**src/rtl/booth_mul_r4.sv**
```systemverilog
// Radix-4 Booth sequential multiplier, signed/unsigned operands.
// Optional early termination: define BOOTH_EARLY_TERM_EN.
module booth_mul_r4 #(
  parameter int N = 16
) (
  input  logic           clk,
  input  logic           rst,
  input  logic           start,
  input  logic           tc,
  input  logic [N-1:0]   a_in,
  input  logic [N-1:0]   b_in,
  output logic           busy,
  output logic           done,
  output logic [2*N-1:0] product
);

  localparam int W  = N + 2;
  localparam int CW = $clog2(N/2 + 2);

  typedef enum logic [1:0] {
    IDLE,
    CALC,
    FIN
  } state_t;

  state_t r_state;
  state_t w_next;

  logic [W:0]    r_acc;
  logic [W-1:0]  r_q;
  logic [W-1:0]  r_m;
  logic          r_qm1;
  logic [CW-1:0] r_cnt;

  logic [W-1:0]  w_a_ext;
  logic [W-1:0]  w_b_ext;
  logic [W:0]    w_m1;
  logic [W:0]    w_m2;
  logic [W:0]    w_sum;
  logic [W:0]    w_acc_n;
  logic [W-1:0]  w_q_n;
  logic          w_qm1_n;
  logic [CW-1:0] w_cnt_n;
  logic          w_last;
  logic [2*N-1:0] w_prod;

  assign w_a_ext = {{2{tc & a_in[N-1]}}, a_in};
  assign w_b_ext = {{2{tc & b_in[N-1]}}, b_in};
  assign w_m1    = {r_m[W-1], r_m};
  assign w_m2    = {r_m, 1'b0};

  always_comb begin
    w_sum = r_acc;
    unique case ({r_q[1:0], r_qm1})
      3'b001, 3'b010: w_sum = r_acc + w_m1;
      3'b011:         w_sum = r_acc + w_m2;
      3'b100:         w_sum = r_acc - w_m2;
      3'b101, 3'b110: w_sum = r_acc - w_m1;
      default:        w_sum = r_acc;
    endcase
  end

  // {acc,Q,Q(-1)} arithmetic shift right by two
  assign w_acc_n = {{2{w_sum[W]}}, w_sum[W:2]};
  assign w_q_n   = {w_sum[1:0], r_q[W-1:2]};
  assign w_qm1_n = r_q[1];
  assign w_cnt_n = r_cnt - 1'b1;

`ifdef BOOTH_EARLY_TERM_EN
  logic [W-1:0]     w_mask;
  logic             w_rest_0;
  logic             w_rest_1;
  logic signed [2*W:0] w_full;

  // Unconsumed multiplier bits sit in the low 2*remaining bits of Q
  assign w_mask   = ~({W{1'b1}} << {w_cnt_n, 1'b0});
  assign w_rest_0 = ((w_q_n & w_mask) == '0) && !w_qm1_n;
  assign w_rest_1 = ((w_q_n & w_mask) == w_mask) && w_qm1_n;
  assign w_last   = (w_cnt_n == '0) || w_rest_0 || w_rest_1;
  assign w_full   = {r_acc, r_q};
  assign w_prod   = (2*N)'(w_full >>> {r_cnt, 1'b0});
`else
  assign w_last   = (w_cnt_n == '0);
  assign w_prod   = {r_acc[N-3:0], r_q};
`endif

  always_ff @(posedge clk or posedge rst) begin
    if (rst) r_state <= IDLE;
    else     r_state <= w_next;
  end

  always_comb begin
    w_next = r_state;
    unique case (r_state)
      IDLE:    if (start) w_next = CALC;
      CALC:    if (w_last) w_next = FIN;
      FIN:     w_next = IDLE;
      default: w_next = IDLE;
    endcase
  end

  always_ff @(posedge clk or posedge rst) begin
    if (rst) begin
      r_acc   <= '0;
      r_q     <= '0;
      r_m     <= '0;
      r_qm1   <= 1'b0;
      r_cnt   <= '0;
      busy    <= 1'b0;
      done    <= 1'b0;
      product <= '0;
    end else begin
      done <= 1'b0;
      unique case (r_state)
        IDLE: begin
          if (start) begin
            r_m   <= w_a_ext;
            r_q   <= w_b_ext;
            r_acc <= '0;
            r_qm1 <= 1'b0;
            r_cnt <= CW'(N/2 + 1);
            busy  <= 1'b1;
          end
        end
        CALC: begin
          r_acc <= w_acc_n;
          r_q   <= w_q_n;
          r_qm1 <= w_qm1_n;
          r_cnt <= w_cnt_n;
        end
        FIN: begin
          product <= w_prod;
          done    <= 1'b1;
          busy    <= 1'b0;
        end
        default: ;
      endcase
    end
  end

endmodule
```
**config.mk**
```make
export PLATFORM = ihp-sg13g2
export DESIGN_NAME = booth_mul_r4
export DESIGN_NICKNAME = d
export VERILOG_FILES = /design/src/rtl/booth_mul_r4.sv
export SDC_FILE = /design/constraint.sdc
export NUM_CORES = 1
export LEC_CHECK = 0
export ABC_AREA = 0
export ABC_CLOCK_PERIOD_IN_PS = 4720
export BUFFER_PORTS_ARGS = -buffer_cell sg13g2_buf_2
export CAP_MARGIN = 0
export CORE_UTILIZATION = 63
export CTS_CLUSTER_SIZE = 7
export DETAILED_ROUTE_END_ITERATION = 8
export PLACE_DENSITY = 0.95
export SYNTH_ARGS = -nofsm -noshare
export SYNTH_HDL_FRONTEND = slang
export SYNTH_SLANG_ARGS = --single-unit
```
**constraint.sdc**
```tcl
create_clock -name clk -period 4.72 [get_ports clk]
set_clock_uncertainty 0.15 [all_clocks]
set_input_delay 1.18 -clock clk [delete_from_list [all_inputs] [get_ports clk]]
set_output_delay 1.18 -clock clk [all_outputs]
set_load 0.02 [all_outputs]
```
## Word level (Yosys, flattened, before mapping)

Index checks and enable logic that the tools add are counted.

- Reduce and logical (&&, ||, !) cells: 10
- Add/sub/neg operators: 5
- Equal/unequal tests: 10
- Muxes and demuxes: 15
- Bitwise operators: 2

Operators with widths:

| cell | number |
|---|---|
| $pmux 19 s4 | 1 |
| $add 19x19->19 | 2 |
| $pmux 19 s2 | 1 |
| $sub 19x19->19 | 2 |
| $pmux 18 s2 | 1 |
| $mux 19 | 1 |
| $mux 18 | 1 |
| $eq 3x3->1 const B | 3 |
| $pmux 4 s2 | 1 |
| $reduce_and 2->1 | 4 |
| $eq 3x2->1 const B | 2 |
| $logic_not 4->1 | 1 |
| $mux 2 | 2 |
| $mux 4 | 1 |
| $ne 2x2->1 const B | 2 |
| $pmux 1 s2 | 2 |
| $pmux 2 s2 | 1 |
| $reduce_bool 2->1 | 2 |
| $reduce_or 2->1 | 2 |
| $sub 4x1->4 const B | 1 |
| $eq 3x1->1 const B | 1 |
| $mux 1 | 3 |
| $and 1x1->1 | 2 |
| $eq 2x1->1 const B | 1 |
| other kinds (2) | 2 |

- Output and inout port bits: 34
- Word-level logic and storage cells: 51
- Bits of input ports: 36
- Bits in registers: 95

## Depth between registers and ports, before layout

Gate-level depths: netlist of run 1.

- Word-level depth: 4
- Gate-level depth with buffers: 17
- Depth with buffers taken out: 12

## Worst setup path after synthesis of run 1

No wires, ideal clock.

- Path kind: reg2reg
- Start point: reg r_m[1]
- End point: reg r_acc[15]
- Slack: 2.328 ns
- Arrival: 2.116 ns
- Setup time: 0.126 ns
- Period minus slack after synthesis: 2.392 ns
- Data required time: 4.444 ns
- Cell stages (with the launch flop): 17
- Path buffers: 4
- Path through: dfrbpq_1 buf_8 nor4_2 buf_8 buf_4 a22oi_1 xnor2_1 nor2_1 a221oi_1 inv_2 a221oi_1 buf_2 a221oi_1 nor3_2 mux2_1 mux2_1 nand3_1

- Longest elaborated chain between the ends: 3
- Elaborated cells between the ends (all ways): 6
- Classes of those cells: add/sub (4); mux (2)

RTL lines:

| item | RTL line | source |
|---|---|---|
| start: declaration | 31 | `logic [W-1:0] r_m;` |
| start signal: assignment | 117 | `r_m <= w_a_ext;` |
| $sub 19x19->19 (tied with other cells) | 58 | `3'b101, 3'b110: w_sum = r_acc - w_m1;` |
| $pmux 19 s4 (*) | 54 | `unique case ({r_q[1:0], r_qm1})` |
| $pmux 19 s2 (*) | 114 | `unique case (r_state)` |
| end signal: assignment | 126 | `r_acc <= w_acc_n;` |
| end: declaration | 29 | `logic [W:0] r_acc;` |

Every way passes the cells marked *; elsewhere a longest branch is shown, timed or not.
A chain may end at the register's enable or synchronous reset.

## Worst setup path in the final report of run 1

- Start point: reg r_q[1]
- End point: reg r_acc[15]

- Longest elaborated chain between the ends: 4
- Elaborated cells between the ends (all ways): 10
- Classes of those cells: eq/ne (6); mux (2); reduce/logical (2)

RTL lines:

| item | RTL line | source |
|---|---|---|
| start: declaration | 30 | `logic [W-1:0] r_q;` |
| start signal: assignment | 118 | `r_q <= w_b_ext;` |
| start signal: assignment | 127 | `r_q <= w_q_n;` |
| $eq 3x3->1 (tied with other cells) | 54 |  |
| $reduce_or 2->1 | 54 |  |
| $pmux 19 s4 (*) | 54 |  |
| $pmux 19 s2 (*) | 114 |  |

Marked as above.

==> results of run 1 <==
==> metrics by stage <==
step	area (um^2)	hold WS [ns]	instances	util [%]	setup slack (ns)
global route	14800	0.154	1085	70.1	1.22
CTS	14800	0.134	1085	70.1	1.47
global placement	14100	0.120	1065	66.4	1.74
floorplan	13800	0.121	1004	-	1.58
finish	14800	0.133	1085	70.1	1.40
detailed placement	14100	0.126	1065	66.4	1.55
==> cells by family (layout without fill, tap and decap cells) <==
group	after synthesis	count (layout)
DFF	93	93
AOI/OAI and AO/OA	287	287
and+or+nand+nor	374	374
xor gates and xnor gates	68	68
buffers and inverters	146	227
muxes	36	36
==> worst max-delay path by stage <==
| stage | from | end | slack (ns) | depth (start not counted) |
|---|---|---|---|---|
| after floorplan | rst | busy | 1.58 | 1 |
| after global placement | r_q[1] | r_acc[15] | 1.74 | 15 |
| after detailed placement | r_q[1] | r_acc[15] | 1.55 | 15 |
| after CTS | r_q[1] | r_acc[15] | 1.47 | 15 |
| after global routing | r_q[1] | r_acc[15] | 1.22 | 15 |
| final | r_q[1] | r_acc[15] | 1.40 | 15 |
==> metal layers <==
metal   routed length (um)  part of all wire (%)  vias to the layer above
Metal2               15600                    47                     3777
Metal5                 107                  0.32                        -
Metal3               14000                    42                      639
Metal4                3450                    10                       18
Metal1                   -                     -                     3743
==> cells in the mapped netlist <==
| cell type | n |
|---|---|
| o21ai_1 | 115 |
| nand2_1 | 100 |
| dfrbpq_1 | 93 |
| a21oi_1 | 75 |
| buf_1 | 73 |
| nor2_1 | 70 |
| xnor2_1 | 51 |
| a22oi_1 | 38 |
| mux2_1 | 36 |
| inv_1 | 35 |
| a221oi_1 | 34 |
| nor3_1 | 29 |
| nand3_1 | 27 |
| and2_1 | 26 |
| a21o_1 | 21 |
| nor2b_1 | 21 |
| xor2_1 | 17 |
| buf_4 | 16 |
| nand2b_1 | 16 |
| or2_1 | 16 |
| nand4_1 | 15 |
| buf_2 | 13 |
| nor4_1 | 10 |
| and3_1 | 9 |
| nand3b_1 | 8 |
| or4_1 | 7 |
| and4_1 | 6 |
| buf_8 | 5 |
| or3_1 | 5 |
| a21oi_2 | 4 |
| nor4_2 | 3 |
| inv_2 | 2 |
| nand2_2 | 2 |
| nor3_2 | 2 |
| buf_16 | 1 |
| inv_4 | 1 |
| nand2b_2 | 1 |
| nor2_2 | 1 |
==> sequential cells by signal, indices dropped and copies added, names as in the netlist <==
| name | count |
|---|---|
| busy | 1 |
| r_q | 18 |
| product | 32 |
| r_state | 2 |
| r_m | 17 |
| r_cnt | 4 |
| r_qm1 | 1 |
| done | 1 |
| r_acc | 17 |
==> cell type report <==
class | count | area, um^2
Clock buffer | 17 | 749
Fill cell | 927 | 6340
Sequential cell | 93 | 4560
Timing Repair Buffer | 169 | 1350
Clock inverter | 3 | 16.3
Multi-Input combinational cell | 765 | 7940
Inverter | 38 | 216
==> critical path, cell delays in order, from the launching register on <==
cell and delay [ns]:
dfrbpq_1 0.22, buf_1 0.15, buf_1 0.19, nor2b_1 0.21
buf_1 0.21, a22oi_1 0.17, xnor2_1 0.18, a21o_1 0.16
a21oi_2 0.11, a22oi_1 0.21, a221oi_1 0.41, a221oi_1 0.19
nor3_2 0.19, mux2_1 0.20, mux2_1 0.13, nand3_1 0.10
==> flow_metrics.py, run 1 <==
metrics = {
    "run_status": {
        "outcome": "complete, but fails checks",
        "violations": "max-fanout violations",
    },
    "clocking": {
        "post-cts-setup-buffer-count": 0,
        "cts_tree": "built",
        "cts_buffer_depth": 2,
        "hold_buffers": 0,
        "cts_buffers": 17,
        "cts_resized": 0,
        "clock-root-buffer": "buf_8",
        "clk_latency_ns": 0.30,
        "cts_sinks": 93,
        "htreeDepth": 4,
        "cts.reportedPaths.clkPinSlew_ns": 0.03,
    },
    "yosys": {
        "synth_xor_area_share_pct": 7.18,
        "synth-compound-area-share_pct": 21.5,
        "muxShareOfSynthArea_pct": 4.75,
        "synth_top_area_share_pct": 33.1,
        "syn_area_um2": 13800,
        "synth_nets": 1040,
        "synth_top_cells_by_area": "dfrbpq_1 (33%), o21ai_1 (7.6%), xnor2_1 (5.4%), nand2_1 (5.3%), a21oi_1 (4.9%)",
        "ys_seq_area_share_pct": 33.1,
        "ys_warn_count": 1,
        "avgSynthCellArea_um2": 13.7,
        "synthCells": 1004,
        "synth_comb_area_leader": "simple AND/OR/NAND/NOR gates",
        "yosys.area_share.simple_pct": 24.3,
        "synth.ff_latch_count": 93,
        "synth_cell_type_count": 38,
        "synth_area_leader_cell": "dfrbpq_1",
    },
    "grt": {
        "grt_pass1_wl_mm": 52.1,
        "antenna_found_initial": 0,
        "grt-ovfl-total": 0,
        "gr-usage-metal3_pct": 19.2,
        "grt_pass1_vias": 7482,
        "grt-busiest-layer": "Metal2",
        "grt_max_degree": 17,
        "grt_use_metal2_pct": 34.8,
        "grt.total_usage_pct": 13.3,
        "globalRoutemetal4Util_pct": 0.994,
    },
    "floorplanning": {
        "rows": 38,
        "core_um2": 21200,
        "nWellTaps": 0,
        "ios": 70,
        "fp.dieH_um": 183,
        "dieArea_um2": 33400,
        "initial_core_util_pct": 65.0,
        "fp.dieW_um": 183,
    },
    "worst_setup_path": {
        "cp-start-kind": "register",
        "rr_worst_depth": 15,
        "cp.required_ns": 4.73,
        "endpoint_kind": "register",
        "r2r_setup_slack_ns": 1.40,
        "arrival_ns": 3.33,
        "critPathKind": "reg2reg",
        "path_max_fanout": 7,
        "r2r-start": "r_q[1]",
        "timing.rr.end": "r_acc[15]",
    },
    "flow_run": {
        "drv_cap": 0,
    },
    "route": {
        "wl_mm": 33.2,
        "ant_nets": 0,
        "post-route-drc-count": 0,
        "via_per_inst": 7.54,
        "drt-initial-drc-count": 871,
        "firstDrtPassIters": 5,
        "dr_total_vias": 8177,
        "routedWlPerCell_um": 30.6,
    },
    "timing": {
        "slew_violations": 0,
        "finalSetupViolations": 0,
        "final_hold_viol_count": 0,
        "period_share_pct": 70.3,
        "tns_ns": 0,
        "rsz0062_at_grt": "false",
        "max_freq_mhz": 302,
        "tightest_slew_ns": 0.525,
        "period_minus_slack_ns": 3.32,
        "drv_fanout": 1,
        "relSlewSlack_pct": 79.1,
    },
    "finish": {
        "drive_gt1_share_pct": 9.40,
        "final_cell_mix": "o21ai_1 (115), nand2_1 (100), buf_1 (100), dfrbpq_1 (93), a21oi_1 (75)",
        "antenna_cells": 0,
        "nNetsFinal": 1120,
        "syn2layout_area_growth_pct": 7.81,
        "layout_commonest_cell": "o21ai_1",
    },
    "place": {
        "hpwl_mm": 23.9,
        "port_buffers": 69,
        "gp_congestion": 0.521,
    },
    "min_path": {
        "hp-class": "reg2reg",
        "holdPathStages": 2,
        "min_delay_worst_endpoint": "product[21]",
        "worstHoldStart": "product[21]",
    },
}
Power of run 1 is not shown: default switching activity piles up to over one toggle a cycle in this logic, so the estimate is an artifact.
==> run 2: changes to the inputs <==
--- a/config.mk
+++ b/config.mk
@@ -6,13 +6,13 @@
 export NUM_CORES = 1
 export LEC_CHECK = 0
 export ABC_AREA = 0
-export ABC_CLOCK_PERIOD_IN_PS = 4720
+export ABC_CLOCK_PERIOD_IN_PS = 2700
 export BUFFER_PORTS_ARGS = -buffer_cell sg13g2_buf_2
 export CAP_MARGIN = 0
-export CORE_UTILIZATION = 63
+export CORE_UTILIZATION = 56
 export CTS_CLUSTER_SIZE = 7
 export DETAILED_ROUTE_END_ITERATION = 8
-export PLACE_DENSITY = 0.95
+export PLACE_DENSITY = 0.91
 export SYNTH_ARGS = -nofsm -noshare
 export SYNTH_HDL_FRONTEND = slang
 export SYNTH_SLANG_ARGS = --single-unit
==> constraint.sdc (replaced) <==
create_clock -name clk -period 2.7 [get_ports clk]
set_clock_uncertainty 0.15 [all_clocks]
set_input_delay 0.675 -clock clk [delete_from_list [all_inputs] [get_ports clk]]
set_output_delay 0.675 -clock clk [all_outputs]
set_load 0.02 [all_outputs]
==> flow_metrics.py, run 2 (same netlist as run 1, synthesis figures left out) <==
metrics = {
    "worst_setup_path": {
        "r2r-start": "r_m[1]",
        "path_max_fanout": 7,
        "critPathKind": "reg2reg",
        "endpoint_kind": "register",
        "startpoint": "r_m[1]",
        "slowest_stage": "nor4_2",
        "crit_buf_inv": 3,
        "cp.required_ns": 2.73,
        "timing.rr.end": "r_acc[11]",
        "cp.depth": 15,
        "cp-start-kind": "register",
        "rr_worst_depth": 15,
        "critical_path.max_stage_delay_ns": 0.22,
        "arrival_ns": 2.64,
        "crit_chain": "nor4_2 > buf_2 > buf_1 > nand2_2 > o21ai_1 > a221oi_1 > a221oi_1 > buf_2 > a21oi_1 > nor4_2 > nand2b_1 > a21oi_1 > xor2_1 > a221oi_1 > or4_1",
        "crit_family": "simple AND/OR/NAND/NOR gates",
        "cpMostUsedCell": "a221oi_1",
        "r2r_setup_slack_ns": 0.09,
        "endpoint": "r_acc[11]",
    },
    "finish": {
        "largest_register_ffs": 32,
        "layout_commonest_cell": "buf_1",
        "drive_gt1_share_pct": 12.4,
        "multi_input_area_um2": 7990,
        "fill_cells": 1149,
        "nNetsFinal": 1178,
        "final_cell_mix": "buf_1 (131), o21ai_1 (115), nand2_1 (99), buf_2 (95), dfrbpq_1 (92)",
        "regMostFlops": "product",
        "largestRegisters": "product (32), r_q (18)",
        "regArea_um2": 4560,
        "antenna_cells": 0,
        "syn2layout_area_growth_pct": 11.7,
    },
    "clocking": {
        "cts_buffer_depth": 2,
        "cts_sinks": 93,
        "htreeDepth": 4,
        "clock-root-buffer": "buf_8",
        "cts.reportedPaths.clkPinSlew_ns": 0.03,
        "cts_tree": "built",
        "clk_latency_ns": 0.30,
        "cts_buffers": 17,
    },
    "grt": {
        "grt_pass1_wl_mm": 51.5,
        "grt_max_degree": 17,
        "antenna_found_initial": 0,
        "grt.total_usage_pct": 12.0,
        "grt_pass1_vias": 7516,
        "grt-ovfl-total": 0,
    },
    "min_path": {
        "hp-class": "reg2reg",
        "worstHoldStart": "product[23]",
    },
    "timing": {
        "period_minus_slack_ns": 2.61,
        "slew_violations": 0,
        "rsz0062_at_grt": "true",
        "max_freq_mhz": 383,
        "period_share_pct": 96.7,
        "setup_ws_ns": 0.0895,
        "tightest_slew_ns": 0.409,
        "drv_fanout": 1,
        "final_hold_viol_count": 0,
        "relSlewSlack_pct": 83.7,
        "finalSetupViolations": 0,
    },
    "route": {
        "via_per_inst": 7.40,
        "drt-initial-drc-count": 931,
        "ant_nets": 0,
        "wl_mm": 34.0,
        "dr_total_vias": 8454,
        "routedWlPerCell_um": 29.8,
        "post-route-drc-count": 0,
        "firstDrtPassIters": 5,
    },
    "run_status": {
        "outcome": "complete, but fails checks",
        "violations": "max-fanout violations",
    },
    "place": {
        "hpwl_mm": 25.2,
        "dp_slack_ns": 0.0719,
        "port_buffers": 69,
        "gp_congestion": 0.515,
    },
    "floorplanning": {
        "nWellTaps": 0,
        "fp.dieW_um": 192,
        "rows": 41,
        "fp.dieH_um": 192,
        "ios": 70,
        "initial_core_util_pct": 56.9,
        "dieArea_um2": 36800,
        "core_um2": 24200,
    },
    "flow_run": {
        "drv_cap": 0,
    },
}
[run 2: changes by cell type in the layout (fill, tap and decap cells not counted), moves of 2 or more]
cell     before  now
buf_1       100  131
buf_2        69   95
nor2_1       70   67
nor2_2        1    4
a21o_1       21   19
a21o_2        0    2
a21oi_1      75   73
a21oi_2       4    6
[run 2: repair_timing]
| item | in CTS | in global routing |
|---|---|---|
| setup buffers | 4 | 18 |
| hold buffers | 0 | 0 |
| pin swaps | 2 | 11 |
| setup endpoints to repair | 3 | 13 |
| gates resized for setup | 0 | 17 |
[run 2: through the flow]
stage               hold slack, ns  area [um^2]  std cells  utilization [%]  TNS [ns]
finish                       0.133        15400       1143             63.6         0
global route                 0.156        15400       1143             63.6    -0.155
CTS                          0.134        15200       1125             62.7         0
detailed placement           0.126        14400       1101             59.5         0
global placement             0.121        14400       1101             59.5         0
floorplan                    0.121        13800       1004                -         0
[run 2: worst register-to-register path, stage delays in order (launching register included)]
cell	delay [ns]
dfrbpq_1	0.21
nor4_2	0.22
buf_2	0.17
buf_1	0.15
nand2_2	0.11
o21ai_1	0.12
a221oi_1	0.13
a221oi_1	0.13
buf_2	0.14
a21oi_1	0.05
nor4_2	0.22
nand2b_1	0.10
a21oi_1	0.11
xor2_1	0.17
a221oi_1	0.10
or4_1	0.21
[run 2: final cells by class]
class | instances | share of cell area, %
multi-input cells | 765 | 52.0
flip-flops and latches | 93 | 29.7
repair buffers | 227 | 11.9
clock buffers | 17 | 4.88
inverters | 38 | 1.42
clock inverters | 3 | 0.106
[run 2: worst min-delay path by stage]
stage / to / slack (ns) / cells past startpoint
after floorplan: r_acc[3] / 0.12 / 2
after global placement: product[26] / 0.12 / 2
after detailed placement: product[23] / 0.13 / 2
after CTS: product[23] / 0.13 / 2
after global routing: product[19] / 0.16 / 2
final: product[23] / 0.13 / 2
[run 2: per-layer routing]
| metal | track usage [%] | vias up | routed length [um] |
|---|---|---|---|
| Metal2 | 31.3 | 3901 | 15900 |
| Metal4 | 0.644 | 24 | 3630 |
| Metal5 | 0.0867 | - | 196 |
| Metal3 | 17.7 | 672 | 14400 |
| Metal1 | - | 3857 | - |
Power of run 2 is left out for the same reason.
==> run 3: changes to the inputs <==
==> config.mk (replaced) <==
export PLATFORM = ihp-sg13g2
export DESIGN_NAME = booth_mul_r4
export DESIGN_NICKNAME = d
export VERILOG_FILES = /design/src/rtl/booth_mul_r4.sv
export SDC_FILE = /design/constraint.sdc
export NUM_CORES = 1
export LEC_CHECK = 0
export ABC_AREA = 1
export ABC_CLOCK_PERIOD_IN_PS = 2300
export BUFFER_PORTS_ARGS = -buffer_cell sg13g2_buf_2
export CAP_MARGIN = 0
export CORE_UTILIZATION = 54
export CTS_CLUSTER_SIZE = 7
export DETAILED_ROUTE_END_ITERATION = 8
export PLACE_DENSITY = 0.77
export SYNTH_ARGS = -nofsm -noshare
export SYNTH_HDL_FRONTEND = slang
export SYNTH_SLANG_ARGS = --single-unit
==> constraint.sdc (replaced) <==
create_clock -name clk -period 2.3 [get_ports clk]
set_clock_uncertainty 0.15 [all_clocks]
set_input_delay 0.575 -clock clk [delete_from_list [all_inputs] [get_ports clk]]
set_output_delay 0.575 -clock clk [all_outputs]
set_load 0.02 [all_outputs]
==> flow_metrics.py, run 3 <==
metrics = {
    "timing": {
        "drv_fanout": 1,
        "period_minus_slack_ns": 2.94,
        "whs_ns": 0.150,
        "rsz0062_at_grt": "true",
        "setup_ws_ns": -0.635,
        "final_hold_viol_count": 0,
        "tns_ns": -5.36,
        "max_freq_mhz": 341,
        "slew_violations": 0,
        "finalSetupViolations": 13,
        "period_share_pct": 128,
        "tightest_slew_ns": 0.384,
        "relSlewSlack_pct": 84.7,
    },
    "min_path": {
        "holdPathStages": 2,
        "hp-class": "reg2reg",
    },
    "place": {
        "postPlaceCellArea_um2": 12800,
        "dp.cells": 1095,
        "port_buffers": 69,
        "gp_congestion": 0.538,
        "hpwl_mm": 17.6,
    },
    "worst_setup_path": {
        "crit_family": "simple AND/OR/NAND/NOR gates",
        "cp.depth": 29,
        "cp.required_ns": 2.32,
        "crit_buf_inv": 6,
        "slowest_stage": "dfrbpq_2",
        "arrival_ns": 2.95,
        "path_max_fanout": 4,
        "cp-start-kind": "register",
        "cpMostUsedCell": "nand3_1",
        "rr_worst_depth": 29,
        "critical_path.max_stage_delay_ns": 0.18,
        "endpoint_kind": "register",
        "critPathKind": "reg2reg",
    },
    "clocking": {
        "cts_sinks": 93,
        "clock-root-buffer": "buf_8",
        "cts_buffers": 17,
        "cts.reportedPaths.clkPinSlew_ns": 0.03,
        "clk_latency_ns": 0.30,
        "htreeDepth": 4,
        "hold_buffers": 0,
        "cts_buffer_depth": 2,
        "cts_tree": "built",
    },
    "yosys": {
        "synth_top_flop_cell": "dfrbpq_1",
        "ys_warn_count": 1,
        "synthCells": 821,
        "avgSynthCellArea_um2": 13.1,
        "syn_area_um2": 10800,
        "synth_common_cells": "nand2_1 (157), nor2_1 (108), dfrbpq_1 (93)",
        "synth_top_cells_by_area": "dfrbpq_1 (42%), nand2_1 (11%), nor2_1 (7.3%), o21ai_1 (6.2%), a21oi_1 (6.0%)",
        "synth_cell_type_count": 30,
        "synth_top_area_share_pct": 42.2,
        "synth_area_leader_cell": "dfrbpq_1",
        "synth.ff_latch_count": 93,
        "synth_nets": 857,
        "ys_seq_area_share_pct": 42.2,
        "yosysMostFrequentCell": "nand2_1",
    },
    "route": {
        "route.metal4.wl_mm": 3.59,
        "wl_metal3_mm": 11.5,
        "firstDrtPassIters": 5,
        "top_layer_used": "Metal5",
        "post-route-drc-count": 0,
        "drt-initial-drc-count": 488,
        "wl_mm": 29.1,
        "dr_total_vias": 7394,
        "via_per_inst": 6.00,
        "routedWlPerCell_um": 23.7,
        "wl_metal2_mm": 14.1,
        "ant_nets": 0,
    },
    "grt": {
        "grt.total_usage_pct": 12.5,
        "grt_pass1_vias": 7126,
        "grt-ovfl-total": 0,
        "antenna_found_initial": 0,
        "grt_pass1_wl_mm": 45.0,
        "grt_max_degree": 17,
    },
    "finish": {
        "layout_commonest_cell": "buf_1",
        "nNetsFinal": 1267,
        "fin_cells": 1232,
        "syn2layout_area_growth_pct": 36.7,
        "largestRegisters": "product (32), r_q (18)",
        "fill_cells": 868,
        "design_area_um2": 14700,
        "regMostFlops": "product",
        "antenna_cells": 0,
        "drive_gt1_share_pct": 17.3,
        "largest_register_ffs": 32,
        "final_cell_mix": "buf_1 (320), nand2_1 (135), nor2_1 (100), buf_2 (97), dfrbpq_1 (90)",
    },
    "floorplanning": {
        "fp.dieH_um": 176,
        "fp.dieW_um": 176,
        "ios": 70,
        "core_um2": 19700,
        "rows": 37,
        "initial_core_util_pct": 54.8,
        "nWellTaps": 0,
        "dieArea_um2": 31100,
    },
    "flow_run": {
        "drv_cap": 0,
    },
    "run_status": {
        "violations": "max-fanout violations, negative setup slack",
        "outcome": "complete, but fails checks",
    },
}
## run 3: changes by cell type after synthesis, sizes merged, moves of 19 or more
cell,previous run,this run
a221oi,34,10
a22oi,38,19
and2,26,3
buf,108,33
inv,38,90
mux2,36,1
nand2,102,166
nand3,27,48
nor2,71,119
nor3,31,11
o21ai,115,74
xnor2,51,18
## run 3: tightest hold or removal path: cells and delay by family (launching register included)
family,cells,cell delay (ns)
flops,1,0.17
simple gates,1,0.06
compound gates,1,0.03
## run 3: per-stage QoR
stage / utilization (%) / worst slack, ns
6_report: 75.0 / -0.635
5_1_grt: 75.0 / -0.759
4_1_cts: 74.2 / -0.253
3_5_place_dp: 65.3 / -0.316
3_3_place_gp: 65.3 / -0.238
2_1_floorplan: - / -0.0572
## run 3: worst paths after layout
path                             startpoint           to  slack (ns)
worst max-delay path                  r_qm1    r_acc[13]       -0.64
worst min-delay path            product[24]  product[24]        0.15
worst max register to register        r_qm1    r_acc[13]       -0.64
worst min register to register  product[24]  product[24]        0.15
max in group asynchronous               rst  product[22]        1.03
min in group asynchronous               rst   product[4]        0.39
## run 3: routing by layer
| metal | track usage (%) | vias up |
|---|---|---|
| Metal1 | - | 3591 |
| Metal2 | 32.3 | 3335 |
| Metal3 | 17.5 | 460 |
| Metal4 | 2.32 | 8 |
| Metal5 | 0 | - |
## run 3: final cells by class
class,instances,area (um^2),share of cell area [%]
clock buffers,17,749,5.08
clock inverters,3,16.3,0.111
inverters,90,517,3.51
multi-input cells,605,5560,37.7
flip-flops and latches,93,4560,30.9
repair buffers,424,3340,22.7
## run 3: timing repair
| item | 4_1_cts | 5_1_grt |
|---|---|---|
| setup buffers | 124 | 41 |
| pin swaps | 25 | 34 |
| gates resized for setup | 26 | 48 |
| setup endpoints to repair | 7 | 13 |
## run 3: cell families after synthesis
group / Yosys count / synth area share [%]
AOI/OAI and AO/OA: 188 / 17.1
muxes: 1 / 0.168
DFF: 93 / 42.2
xor gates and xnor gates: 18 / 2.42
buffers and inverters: 123 / 7.89
and+or+nand+nor: 398 / 30.2
Power of run 3 is left out for the same reason.
